===== src/rtl/function_sweep_ctrl.sv =====
// -----------------------------------------------------------------------------
// function_sweep_ctrl
//
// Walks the select/data inputs of a combinational function block through all
// eight input combinations, samples the block's output F once each vector has
// settled, builds the captured truth table and compares it against an expected
// table latched when the sweep is accepted.
//
// Ports
//   clk        : system clock, all state on the rising edge
//   rst_n      : asynchronous active-low reset
//   start      : level; begins a sweep when the sequencer is idle
//   abort      : level; cancels a running sweep (also beats start in IDLE)
//   exp_table  : expected F per vector index, latched on an accepted start
//   f_in       : F from the function block (same clock domain)
//   s_out      : function-block S; s_out[0] = i[2], s_out[1] = i[1]
//   z_out      : function-block Z; z_out = i[0]
//   busy       : high while a sweep is in progress (SETTLE, SAMPLE, DONE)
//   done       : one-cycle pulse at sweep completion
//   pass       : captured table equals latched expected table
//   table_out  : captured F, bit i = F for vector i
//   mismatch   : table_out XOR latched expected table
//   state_dbg  : current FSM state (IDLE=0, SETTLE=1, SAMPLE=2, DONE=3)
//
// Handshake: start and abort are plain levels sampled on every rising edge;
// there is no ready/ack. A start is accepted only in IDLE with abort low, and
// the result is presented as a single done pulse with pass/mismatch valid in
// that same cycle and held until the next accepted start or reset.
// -----------------------------------------------------------------------------
module function_sweep_ctrl #(
   parameter int SETTLE_CYCLES = 2   // cycles each vector is held before F is sampled, 1..15
) (
   input  logic       clk,
   input  logic       rst_n,
   input  logic       start,
   input  logic       abort,
   input  logic [7:0] exp_table,
   input  logic       f_in,
   output logic [1:0] s_out,
   output logic       z_out,
   output logic       busy,
   output logic       done,
   output logic       pass,
   output logic [7:0] table_out,
   output logic [7:0] mismatch,
   output logic [1:0] state_dbg
);

   typedef enum logic [1:0] {
      ST_IDLE   = 2'd0,
      ST_SETTLE = 2'd1,
      ST_SAMPLE = 2'd2,
      ST_DONE   = 2'd3
   } state_t;

   localparam logic [3:0] CNT_LAST = 4'(SETTLE_CYCLES - 1);

   state_t     state_q, state_d;
   logic [2:0] idx_q, idx_d;     // vector index being applied
   logic [3:0] cnt_q, cnt_d;     // settle counter
   logic [2:0] vec_q, vec_d;     // registered vector driven onto s_out/z_out
   logic [7:0] exp_q, exp_d;     // expected table latched at start
   logic [7:0] tbl_q, tbl_d;
   logic [7:0] mm_q, mm_d;
   logic       pass_q, pass_d;
   logic [7:0] tbl_cap;          // table including the bit sampled this cycle

   always_comb begin
      tbl_cap          = tbl_q;
      tbl_cap[idx_q]   = f_in;

      state_d = state_q;
      idx_d   = idx_q;
      cnt_d   = cnt_q;
      exp_d   = exp_q;
      tbl_d   = tbl_q;
      mm_d    = mm_q;
      pass_d  = pass_q;

      case (state_q)
         ST_IDLE: begin
            if (start && !abort) begin
               state_d = ST_SETTLE;
               exp_d   = exp_table;
               idx_d   = 3'd0;
               cnt_d   = 4'd0;
               tbl_d   = 8'h00;
               mm_d    = 8'h00;
               pass_d  = 1'b0;
            end
         end
         ST_SETTLE: begin
            if (abort) begin
               state_d = ST_IDLE;
               idx_d   = 3'd0;
            end else if (cnt_q == CNT_LAST) begin
               state_d = ST_SAMPLE;
            end else begin
               cnt_d = cnt_q + 4'd1;
            end
         end
         ST_SAMPLE: begin
            // abort has priority: the bit of the aborted vector is not captured
            if (abort) begin
               state_d = ST_IDLE;
               idx_d   = 3'd0;
            end else begin
               tbl_d = tbl_cap;
               if (idx_q == 3'd7) begin
                  // Compare on the way into DONE so pass/mismatch are already
                  // valid during the done pulse.
                  state_d = ST_DONE;
                  mm_d    = tbl_cap ^ exp_q;
                  pass_d  = (tbl_cap == exp_q);
               end else begin
                  state_d = ST_SETTLE;
                  idx_d   = idx_q + 3'd1;
                  cnt_d   = 4'd0;
               end
            end
         end
         ST_DONE: begin
            state_d = ST_IDLE;
            idx_d   = 3'd0;
         end
         default: begin
            state_d = ST_IDLE;
            idx_d   = 3'd0;
         end
      endcase

      // The vector is only driven while settling/sampling; zero otherwise.
      vec_d = ((state_d == ST_SETTLE) || (state_d == ST_SAMPLE)) ? idx_d : 3'd0;
   end

   always_ff @(posedge clk or negedge rst_n) begin
      if (!rst_n) begin
         state_q <= ST_IDLE;
         idx_q   <= 3'd0;
         cnt_q   <= 4'd0;
         vec_q   <= 3'd0;
         exp_q   <= 8'h00;
         tbl_q   <= 8'h00;
         mm_q    <= 8'h00;
         pass_q  <= 1'b0;
      end else begin
         state_q <= state_d;
         idx_q   <= idx_d;
         cnt_q   <= cnt_d;
         vec_q   <= vec_d;
         exp_q   <= exp_d;
         tbl_q   <= tbl_d;
         mm_q    <= mm_d;
         pass_q  <= pass_d;
      end
   end

   assign s_out     = {vec_q[1], vec_q[2]};
   assign z_out     = vec_q[0];
   assign busy      = (state_q != ST_IDLE);
   assign done      = (state_q == ST_DONE);
   assign pass      = pass_q;
   assign table_out = tbl_q;
   assign mismatch  = mm_q;
   assign state_dbg = state_q;

endmodule


===== config.mk =====
export PLATFORM = asap7
export DESIGN_NAME = function_sweep_ctrl
export DESIGN_NICKNAME = d
export VERILOG_FILES = /design/src/rtl/function_sweep_ctrl.sv
export SDC_FILE = /design/constraint.sdc
export NUM_CORES = 1
export LEC_CHECK = 0
export BUFFER_PORTS_ARGS = -buffer_cell BUFx3_ASAP7_75t_R
export CORE_MARGIN = 1
export CORE_UTILIZATION = 40
export CORNER = BC
export DETAILED_ROUTE_END_ITERATION = 16
export PLACE_DENSITY_LB_ADDON = 0.3
export SYNTH_ARGS = -nofsm -noshare
export SYNTH_HDL_FRONTEND = slang
export SYNTH_SLANG_ARGS = --single-unit

===== constraint.sdc =====
# times in ps, capacitances in fF
create_clock -name clk -period 450 [get_ports clk]
set_input_delay 22.5 -clock clk [delete_from_list [all_inputs] [get_ports clk]]
set_output_delay 22.5 -clock clk [all_outputs]
set_load 5 [all_outputs]

==> results_dict.tcl, run 1 <==
set metrics [dict create \
    syn_inst 242 \
    grt_first_pass_wirelength_um 969 \
    final_antenna_net_count 0 \
    rsz0062_at_grt "no" \
    start_util 0.4051 \
    crit_arrival_ps 278 \
    cp_max_fo 19 \
    wl_um 590 \
    status "finished, final reports clean" \
    finalClockSkew_ps 3.219 \
    row_count 34 \
    cts_setup_buffers 0 \
    fin_setup_tns_ps 0 \
    synth_warnings 1 \
    remaining_drc_errors 0 \
    io_pins 37 \
    p_sw_frac 0.3985 \
    hp-class "input pin to asynchronous set/reset pin" \
    die_w_um 11.26 \
    power.total_uw 383.2 \
    holdWs_ps 0.9203 \
    h-tree-depth 2 \
    ys_seq_area_frac 0.4085 \
    clock-sinks 37 \
    crit_path_end_kind "flop" \
    syn2layout_area_growth_pct 17.49 \
    core_area_sq_um 84.77 \
    wl_per_cell_um 1.545 \
    cts.clk_slew.worst_paths_ps 24 \
    post-route-period-util 0.5598 \
    synth.avg_cell_area_sq_um 0.1419 \
    power.leakage_nw 19.36 \
    drive_gt1_frac 0.2994 \
    num_vias 2293 \
    port-buffer-count 36 \
    p_per_area_mw_per_mm2 9497 \
    setup_viol 0 \
    clock_path_buffers 2 \
    clock-root-buffer "BUFx2" \
    dp_hpwl_um 450.9 \
    setup_ws_ps 198.1 \
    clock_latency_ps 39 \
    vias_per_cell 6.003 \
    dr.pass1.iters 2 \
    gp_congestion 0.5185 \
    max-vdd-ir-drop_mv 2.037 \
    period_minus_slack_ps 251.9 \
    drv_slew 0 \
    final_nets 326 \
    synth-seq-cells 37 \
    critical_path_class "flop to flop" \
    grt_overflow 0 \
    intPower_uw 230.4 \
    netlist_area_sq_um 34.34 \
    drtIter0Drc 26 \
    slew_headroom 0.5597 \
    num_antenna_cells 0 \
    synth_flop_cell "DFFASRHQNx1" \
    yosysUniqueCellTypes 39 \
    p_switching_uw 152.7 \
    p_seq_frac 0.375 \
    tightestPinTransition_ps 140.9 \
    grt_pass1_vias 2087 \
    async_flop_share 1.000 \
    layout_common_cells "37 x INVx1, 37 x DFFASRHQNx1, 37 x TIEHIx1, 36 x BUFx3, 19 x NOR2x1" \
    startpoint_type "flop" \
    numCtsBuffers 5 \
    p_comb_frac 0.388 \
    maxCapViolations 0 \
    grt_util_all_layers 0.05992 \
    cp.required_ps 476 \
    dp_slack_ps 202.9 \
    grt_max_degree 38 \
    nFillCells 486 \
    die_h_um 11.26 \
    die-area_sq_um 126.9 \
    clkPwrFrac 0.237 \
    cts_tree "done" \
    clock.fmax_ghz 3.970 \
    hold_violations 0 \
]
==> power groups by stage <==
stage          combinational (mW)  clock (mW)  sequential [mW]
3_3_place_gp                0.146           0            0.146
2_1_floorplan               0.147           0            0.134
4_1_cts                     0.149      0.0917            0.144
3_5_place_dp                0.147           0            0.146
5_1_grt                     0.156      0.0958            0.146
6_report                    0.149      0.0906            0.144
==> flip-flops by register name, summed over array words and instances, names as in the netlist <==
register,count
cnt_q,4
mismatch,8
idx_q,3
exp_q,8
vec_q,3
state_dbg,2
table_out,8
pass,1
==> stage by stage <==
step	std cells	cell area, sq um	utilization
after floorplan	278	35.91	-
after global placement	365	38.74	0.4570
after detailed placement	365	38.74	0.4570
after CTS	382	40.34	0.4759
after global routing	382	40.34	0.4759
final	382	40.34	0.4759
==> synth_stat cells, types with 2 or more instances <==
master / n / area, sq um
OR3x1: 13 / 1.137
DFFASRHQNx1: 37 / 14.03
AOI221x1: 2 / 0.4082
BUFx3: 5 / 0.4374
AO21x1: 18 / 1.575
OAI21x1: 9 / 1.050
NOR2x1: 19 / 1.662
BUFx2: 4 / 0.2916
BUFx12f: 4 / 1.050
OR4x1: 5 / 0.5103
AND2x2: 9 / 0.7873
BUFx4f: 2 / 0.2333
AOI22x1: 2 / 0.2916
NOR3x1: 2 / 0.3208
OA21x2: 9 / 0.9185
OR2x2: 6 / 0.5249
OAI22x1: 12 / 1.750
AND4x1: 5 / 0.5103
OA211x2: 6 / 0.6998
AOI211x1: 4 / 0.6998
BUFx6f: 2 / 0.2916
AND3x1: 5 / 0.4374
INVx1: 37 / 1.618
NOR2x2: 2 / 0.2916
OA22x2: 2 / 0.2916
NAND2x1: 8 / 0.6998
==> cells by family (layout without fill, tap and decap cells) <==
| kind of cell | Yosys count | after routing | share of synthesized area |
|---|---|---|---|
| AOI/OAI and AO/OA | 68 | 68 | 0.2416 |
| xor gates and xnor gates | 2 | 2 | 0.009766 |
| DFF | 37 | 37 | 0.4085 |
| and+or+nand+nor | 78 | 78 | 0.2200 |
| buffers and inverters | 56 | 92 | 0.1189 |
| other | 1 | 37 | 0.001274 |
==> cell type report <==
cell class / instances / area (sq um) / area share
multi-input cells: 148 / 16.18 / 0.4012
flip-flops and latches: 37 / 14.03 / 0.3477
repair buffers: 45 / 3.805 / 0.09433
well taps: 68 / 1.983 / 0.04915
inverters: 39 / 1.779 / 0.04409
tie cells: 37 / 1.618 / 0.04012
clock buffers: 8 / 0.9477 / 0.02349
==> routing by layer <==
layer	vias to the layer above	routed length, um	track usage
M7	-	0	0
M6	0	0	0
M5	0	19	0.01676
M4	28	44	0.02260
M3	89	291	0.1149
M2	1257	235	0.1399
M1	919	-	-
==> final timing paths <==
kind	startpoint	end	slack [ps]	cells past startpoint
hold reg to reg	mismatch[5]	mismatch[5]	39	1
min in group clk	exp_table[5]	exp_q[5]	4	3
max in group asynchronous	rst_n	exp_q[6]	426	2
setup / recovery	idx_q[2]	pass	198	5
hold / removal	rst_n	mismatch[5]	0.9	2
setup reg to reg	idx_q[2]	pass	198	5
==> worst max-delay path, stage by stage (launching register included) <==
cell and delay [ps]:
DFFASRHQNx1 104, NOR2x2 29, OA211x2 38, AOI211x1 16, AND5x1 30, AO32x2 21
==> what timing repair did <==
| action | 4_1_cts | 5_1_grt |
|---|---|---|
| gates resized for setup | 0 | 0 |
| hold buffers | 9 | 0 |
| endpoints found under the setup margin | 0 | 0 |
| endpoints found under the hold margin | 45 | 0 |
(Power assumes the default switching activity.)
==> inputs of run 2 (changes only) <==
--- a/config.mk
+++ b/config.mk
@@ -5,6 +5,7 @@
 export SDC_FILE = /design/constraint.sdc
 export NUM_CORES = 1
 export LEC_CHECK = 0
+export ABC_AREA = 1
 export BUFFER_PORTS_ARGS = -buffer_cell BUFx3_ASAP7_75t_R
 export CORE_MARGIN = 1
 export CORE_UTILIZATION = 40
==> constraint.sdc (replaced) <==
# times in ps, capacitances in fF
create_clock -name clk -period 240 [get_ports clk]
set_input_delay 12 -clock clk [delete_from_list [all_inputs] [get_ports clk]]
set_output_delay 12 -clock clk [all_outputs]
set_load 5 [all_outputs]
==> results_dict.tcl, run 2 <==
set metrics [dict create \
    clock_path_buffers 2 \
    cts_tree "done" \
    hp-class "input pin to flop" \
    drive_gt1_frac 0.2807 \
    setup_viol 0 \
    die-area_sq_um 125.3 \
    ctsResizeCount 0 \
    cp_max_fo 17 \
    remaining_drc_errors 0 \
    layout_common_cells "43 x INVx1, 41 x BUFx3, 37 x DFFASRHQNx1, 37 x TIEHIx1, 35 x NOR2x1" \
    grt_pass1_vias 2181 \
    slew_headroom 0.5686 \
    ys_seq_area_frac 0.4147 \
    synth.top_cell.area_share 0.4147 \
    port-buffer-count 36 \
    grt_util_all_layers 0.06264 \
    syn_inst 246 \
    crit_path_end_kind "flop" \
    final_antenna_net_count 0 \
    clock.fmax_ghz 4.672 \
    clock_latency_ps 40 \
    fin_util 0.5195 \
    drv_slew 0 \
    num_antenna_cells 0 \
    netlist_area_sq_um 33.83 \
    yosysUniqueCellTypes 31 \
    synth-seq-cells 37 \
    finalClockSkew_ps 3.755 \
    row_count 33 \
    wl_per_cell_um 1.463 \
    grt_overflow 0 \
    numCtsBuffers 5 \
    dr_wl_m3_um 288 \
    rsz0062_at_grt "no" \
    p_per_area_mw_per_mm2 15410 \
    crit_arrival_ps 242 \
    cts.clk_slew.worst_paths_ps 27 \
    status "finished, final reports clean" \
    drtIter0Drc 49 \
    startpoint_type "flop" \
    fin_cells 408 \
    synth_warnings 1 \
    grt_max_degree 38 \
    die_h_um 11.20 \
    critical_path_class "flop to flop" \
    yosysMostFrequentCell "INVx1" \
    dr.pass1.iters 2 \
    io_pins 37 \
    core_area_sq_um 81.31 \
    hold_violations 0 \
    die_w_um 11.20 \
    clock-root-buffer "BUFx2" \
    num_vias 2297 \
    power.leakage_nw 21.71 \
    synth.area.top_cells "DFFASRHQNx1 41%, NOR2x1 9.1%, OAI21x1 6.9%, INVx1 5.6%, NAND2x1 4.7%" \
    gp_congestion 0.5295 \
    async_flop_share 1.000 \
    synth_flop_cell "DFFASRHQNx1" \
    final_common_cell "INVx1" \
    grt_first_pass_wirelength_um 1004 \
    cp.required_ps 268 \
    m4_length_um 30 \
    post-route-period-util 0.8919 \
    start_util 0.4160 \
    place_inst 381 \
    period_minus_slack_ps 214.0 \
    synth_top_cell_by_area "DFFASRHQNx1" \
    tightestPinTransition_ps 138.1 \
    m2_length_um 250 \
    wl_um 597 \
    dp_hpwl_um 465.4 \
    vias_per_cell 5.630 \
    final_nets 354 \
    clock-sinks 37 \
    h-tree-depth 2 \
    fin_setup_tns_ps 0 \
    yosys-top-cells-count "43 x INVx1, 37 x DFFASRHQNx1, 35 x NOR2x1" \
    syn2layout_area_growth_pct 24.87 \
    synth.avg_cell_area_sq_um 0.1375 \
    maxCapViolations 0 \
    max-vdd-ir-drop_mv 4.064 \
]
-- run 2: cell types whose count changed in the layout (fill, tap and decap cells not counted), moves of 6 or more --
cell	change
NOR2x1	+16
BUFx2	+10
OR2x2	-6
AOI21x1	+11
OAI22x1	-9
NAND3x1	+6
NAND2x1	+10
AO22x1	+9
OR3x1	-13
INVx1	+6
OA21x2	-6
OAI21x1	+11
-- run 2: cell families (layout without fill, tap and decap cells) --
group,after synthesis,after routing,share of synthesized area
and+or+nand+nor,83,83,0.2539
DFF,37,37,0.4147
AOI/OAI and AO/OA,66,66,0.2220
other,1,37,0.001293
buffers and inverters,56,116,0.09397
xor gates and xnor gates,3,3,0.01422
-- run 2: path summary, 6_finish.rpt --
path | start | end | slack [ps] | cells after the start
setup reg to reg | state_dbg[0] | cnt_q[1] | 26 | 7
setup / recovery | state_dbg[0] | cnt_q[1] | 26 | 7
hold reg to reg | mismatch[7] | mismatch[7] | 40 | 1
hold / removal | abort | state_dbg[1] | 1 | 4
max in group asynchronous | rst_n | pass | 197 | 3
min in group asynchronous | rst_n | mismatch[0] | 4 | 3
-- run 2: routing by layer --
layer,up-vias,GRT usage,part of all wire
M3,76,0.1219,0.48
M2,1263,0.1435,0.42
M6,0,0,0
M5,0,0.02360,0.044
M4,26,0.01753,0.050
M7,-,0,0
M1,932,-,-
-- run 2: final cells by class --
cell class	instances	area (sq um)
fillers	452	39.07
multi-input cells	152	16.58
flip-flops and latches	37	14.03
repair buffers	60	4.972
inverters	48	2.245
well taps	66	1.925
tie cells	37	1.618
clock buffers	7	0.7727
clock inverters	1	0.1021
-- run 2: where the power goes --
part           internal [mW]  leakage (nW)  switching [mW]
Sequential             0.191          3.82          0.0388
Clock                 0.0788         0.680          0.0854
Combinational          0.103          17.2           0.154
-- run 2: what timing repair did --
action / CTS / global route
endpoints found under the hold margin: 46 / 0
endpoints found under the setup margin: 0 / 0
setup buffers: 0 / 0
hold buffers: 19 / 0
-- run 2: per-stage QoR --
| step | area [sq um] | hold slack [ps] | worst slack [ps] | total power [mW] |
|---|---|---|---|---|
| CTS | 42.24 | 0.4386 | 26.37 | 0.6535 |
| global route | 42.24 | 0.1747 | 19.47 | 0.6759 |
| floorplan | 35.40 | -4.904 | 41.44 | 0.4580 |
| global placement | 39.98 | 25.62 | 31.20 | 0.4846 |
| finish | 42.24 | 1.164 | 25.95 | 0.6508 |
| detailed placement | 39.98 | 25.54 | 28.65 | 0.4871 |
-- run 2: critical path: stages (launching register included) --
cell	delay [ps]
DFFASRHQNx1	67
AND2x4	26
AND2x4	22
NOR2x2	20
OA21x2	23
OR2x6	25
NAND2x1	10
OAI21x1	6
==> inputs of run 3 (changes only) <==
==> constraint.sdc (replaced) <==
# times in ps, capacitances in fF
create_clock -name clk -period 250 [get_ports clk]
set_input_delay 12.5 -clock clk [delete_from_list [all_inputs] [get_ports clk]]
set_output_delay 12.5 -clock clk [all_outputs]
set_load 5 [all_outputs]
==> results_dict.tcl, run 3 (same netlist as run 2, synthesis figures left out) <==
set metrics [dict create \
    p_per_area_mw_per_mm2 14040 \
    clock-root-buffer "BUFx2" \
    rsz0062_at_grt "no" \
    io_pins 37 \
    max-vdd-ir-drop_mv 3.104 \
    num_antenna_cells 0 \
    startpoint_type "flop" \
    row_count 33 \
    final_common_cell "INVx1" \
    status "finished, final reports clean" \
    tightestPinTransition_ps 118.1 \
    syn2layout_area_growth_pct 24.01 \
    place_inst 380 \
    h-tree-depth 2 \
    clock_path_buffers 2 \
    final_nets 353 \
    dr.pass1.iters 2 \
    die_h_um 11.20 \
    setup_viol 0 \
    cts_setup_buffers 0 \
    slew_headroom 0.6309 \
    fin_setup_tns_ps 0 \
    finalClockSkew_ps 3.281 \
    num_vias 2338 \
    cp_max_fo 17 \
    vias_per_cell 5.759 \
    die-area_sq_um 125.3 \
    wl_per_cell_um 1.488 \
    hp-class "input pin to flop" \
    crit_path_end_kind "flop" \
    remaining_drc_errors 0 \
    cp.required_ps 275 \
    grt_max_degree 38 \
    wl_um 604 \
    drv_slew 0 \
    port-buffer-count 36 \
    critical_path_class "flop to flop" \
    cts.clk_slew.worst_paths_ps 24 \
    cts_tree "done" \
    maxCapViolations 0 \
    dp_hpwl_um 473.3 \
    layout_common_cells "43 x INVx1, 39 x BUFx3, 37 x DFFASRHQNx1, 37 x TIEHIx1, 35 x NOR2x1" \
    grt_overflow 0 \
    hold_violations 0 \
    power.leakage_nw 21.50 \
    drtIter0Drc 21 \
    period_minus_slack_ps 215.2 \
    crit_arrival_ps 240 \
    grt_first_pass_wirelength_um 1027 \
    start_util 0.4160 \
    grt_util_all_layers 0.06364 \
    clock_latency_ps 38 \
    post-route-period-util 0.8608 \
    clock.fmax_ghz 4.647 \
    fin_cells 406 \
    gp_congestion 0.5310 \
    core_area_sq_um 81.31 \
    clock-sinks 37 \
    die_w_um 11.20 \
    numCtsBuffers 5 \
    nFillCells 452 \
    drive_gt1_frac 0.2765 \
    final_antenna_net_count 0 \
    grt_pass1_vias 2223 \
]
-- run 3: changes by cell type in the layout (fill, tap and decap cells not counted), sizes merged --
| cell | change |
|---|---|
| INV | -1 |
| BUF | -1 |
-- run 3: per-layer routing --
metal | global-route usage | share of wire | wire (um) | vias up
M5 | 0.02225 | 0.040 | 24 | 0
M1 | - | - | - | 929
M7 | 0 | 0 | 0 | -
M6 | 0 | 0 | 0 | 0
M2 | 0.1414 | 0.39 | 238 | 1273
M4 | 0.01753 | 0.066 | 40 | 26
M3 | 0.1292 | 0.50 | 300 | 110
-- run 3: repair_timing --
item,in CTS,in global routing
hold buffers,19,0
resized for setup,0,0
hold endpoints to repair,46,0
-- run 3: worst max-delay path: stages, from the launching register on --
cell	delay, ps
DFFASRHQNx1	66
AND2x4	26
AND2x4	22
NOR2x2	19
OA21x2	23
OR2x6	25
NAND2x1	11
OAI21x1	6
-- run 3: per-stage QoR --
step | setup slack [ps] | area [sq um] | utilization | hold WS [ps] | total power [mW]
after floorplan | 51.44 | 35.40 | - | -4.404 | 0.4397
after global placement | 41.67 | 39.95 | 0.4913 | 26.35 | 0.4656
after detailed placement | 39.04 | 39.95 | 0.4913 | 26.43 | 0.4679
after CTS | 34.78 | 41.95 | 0.5159 | 2.489 | 0.5934
after global routing | 28.49 | 41.95 | 0.5159 | 3.203 | 0.6118
final | 34.80 | 41.95 | 0.5159 | 3.256 | 0.5890
-- run 3: area by class of cell --
class	instances	area [sq um]	area share
flip-flops and latches	37	14.03	0.3344
clock buffers	7	0.6124	0.01460
inverters	48	2.245	0.05353
tie cells	37	1.618	0.03858
multi-input cells	152	16.58	0.3952
well taps	66	1.925	0.04588
repair buffers	59	4.943	0.1178
-- run 3: final timing paths --
kind	start	depth (start not counted)	endpoint	slack (ps)
worst max-delay path	state_dbg[0]	7	cnt_q[1]	35
worst min-delay path	abort	4	state_dbg[1]	3
worst max register to register	state_dbg[0]	7	cnt_q[1]	35
worst min register to register	mismatch[1]	1	mismatch[1]	39
max in group asynchronous	rst_n	3	table_out[6]	211
min in group asynchronous	rst_n	3	mismatch[7]	15
-- run 3: where the power goes --
part | total, mW | switching (mW) | internal (mW)
Combinational | 0.247 | 0.149 | 0.0978
Clock | 0.121 | 0.0708 | 0.0501
Sequential | 0.221 | 0.0376 | 0.183
Total | 0.589 | 0.258 | 0.331
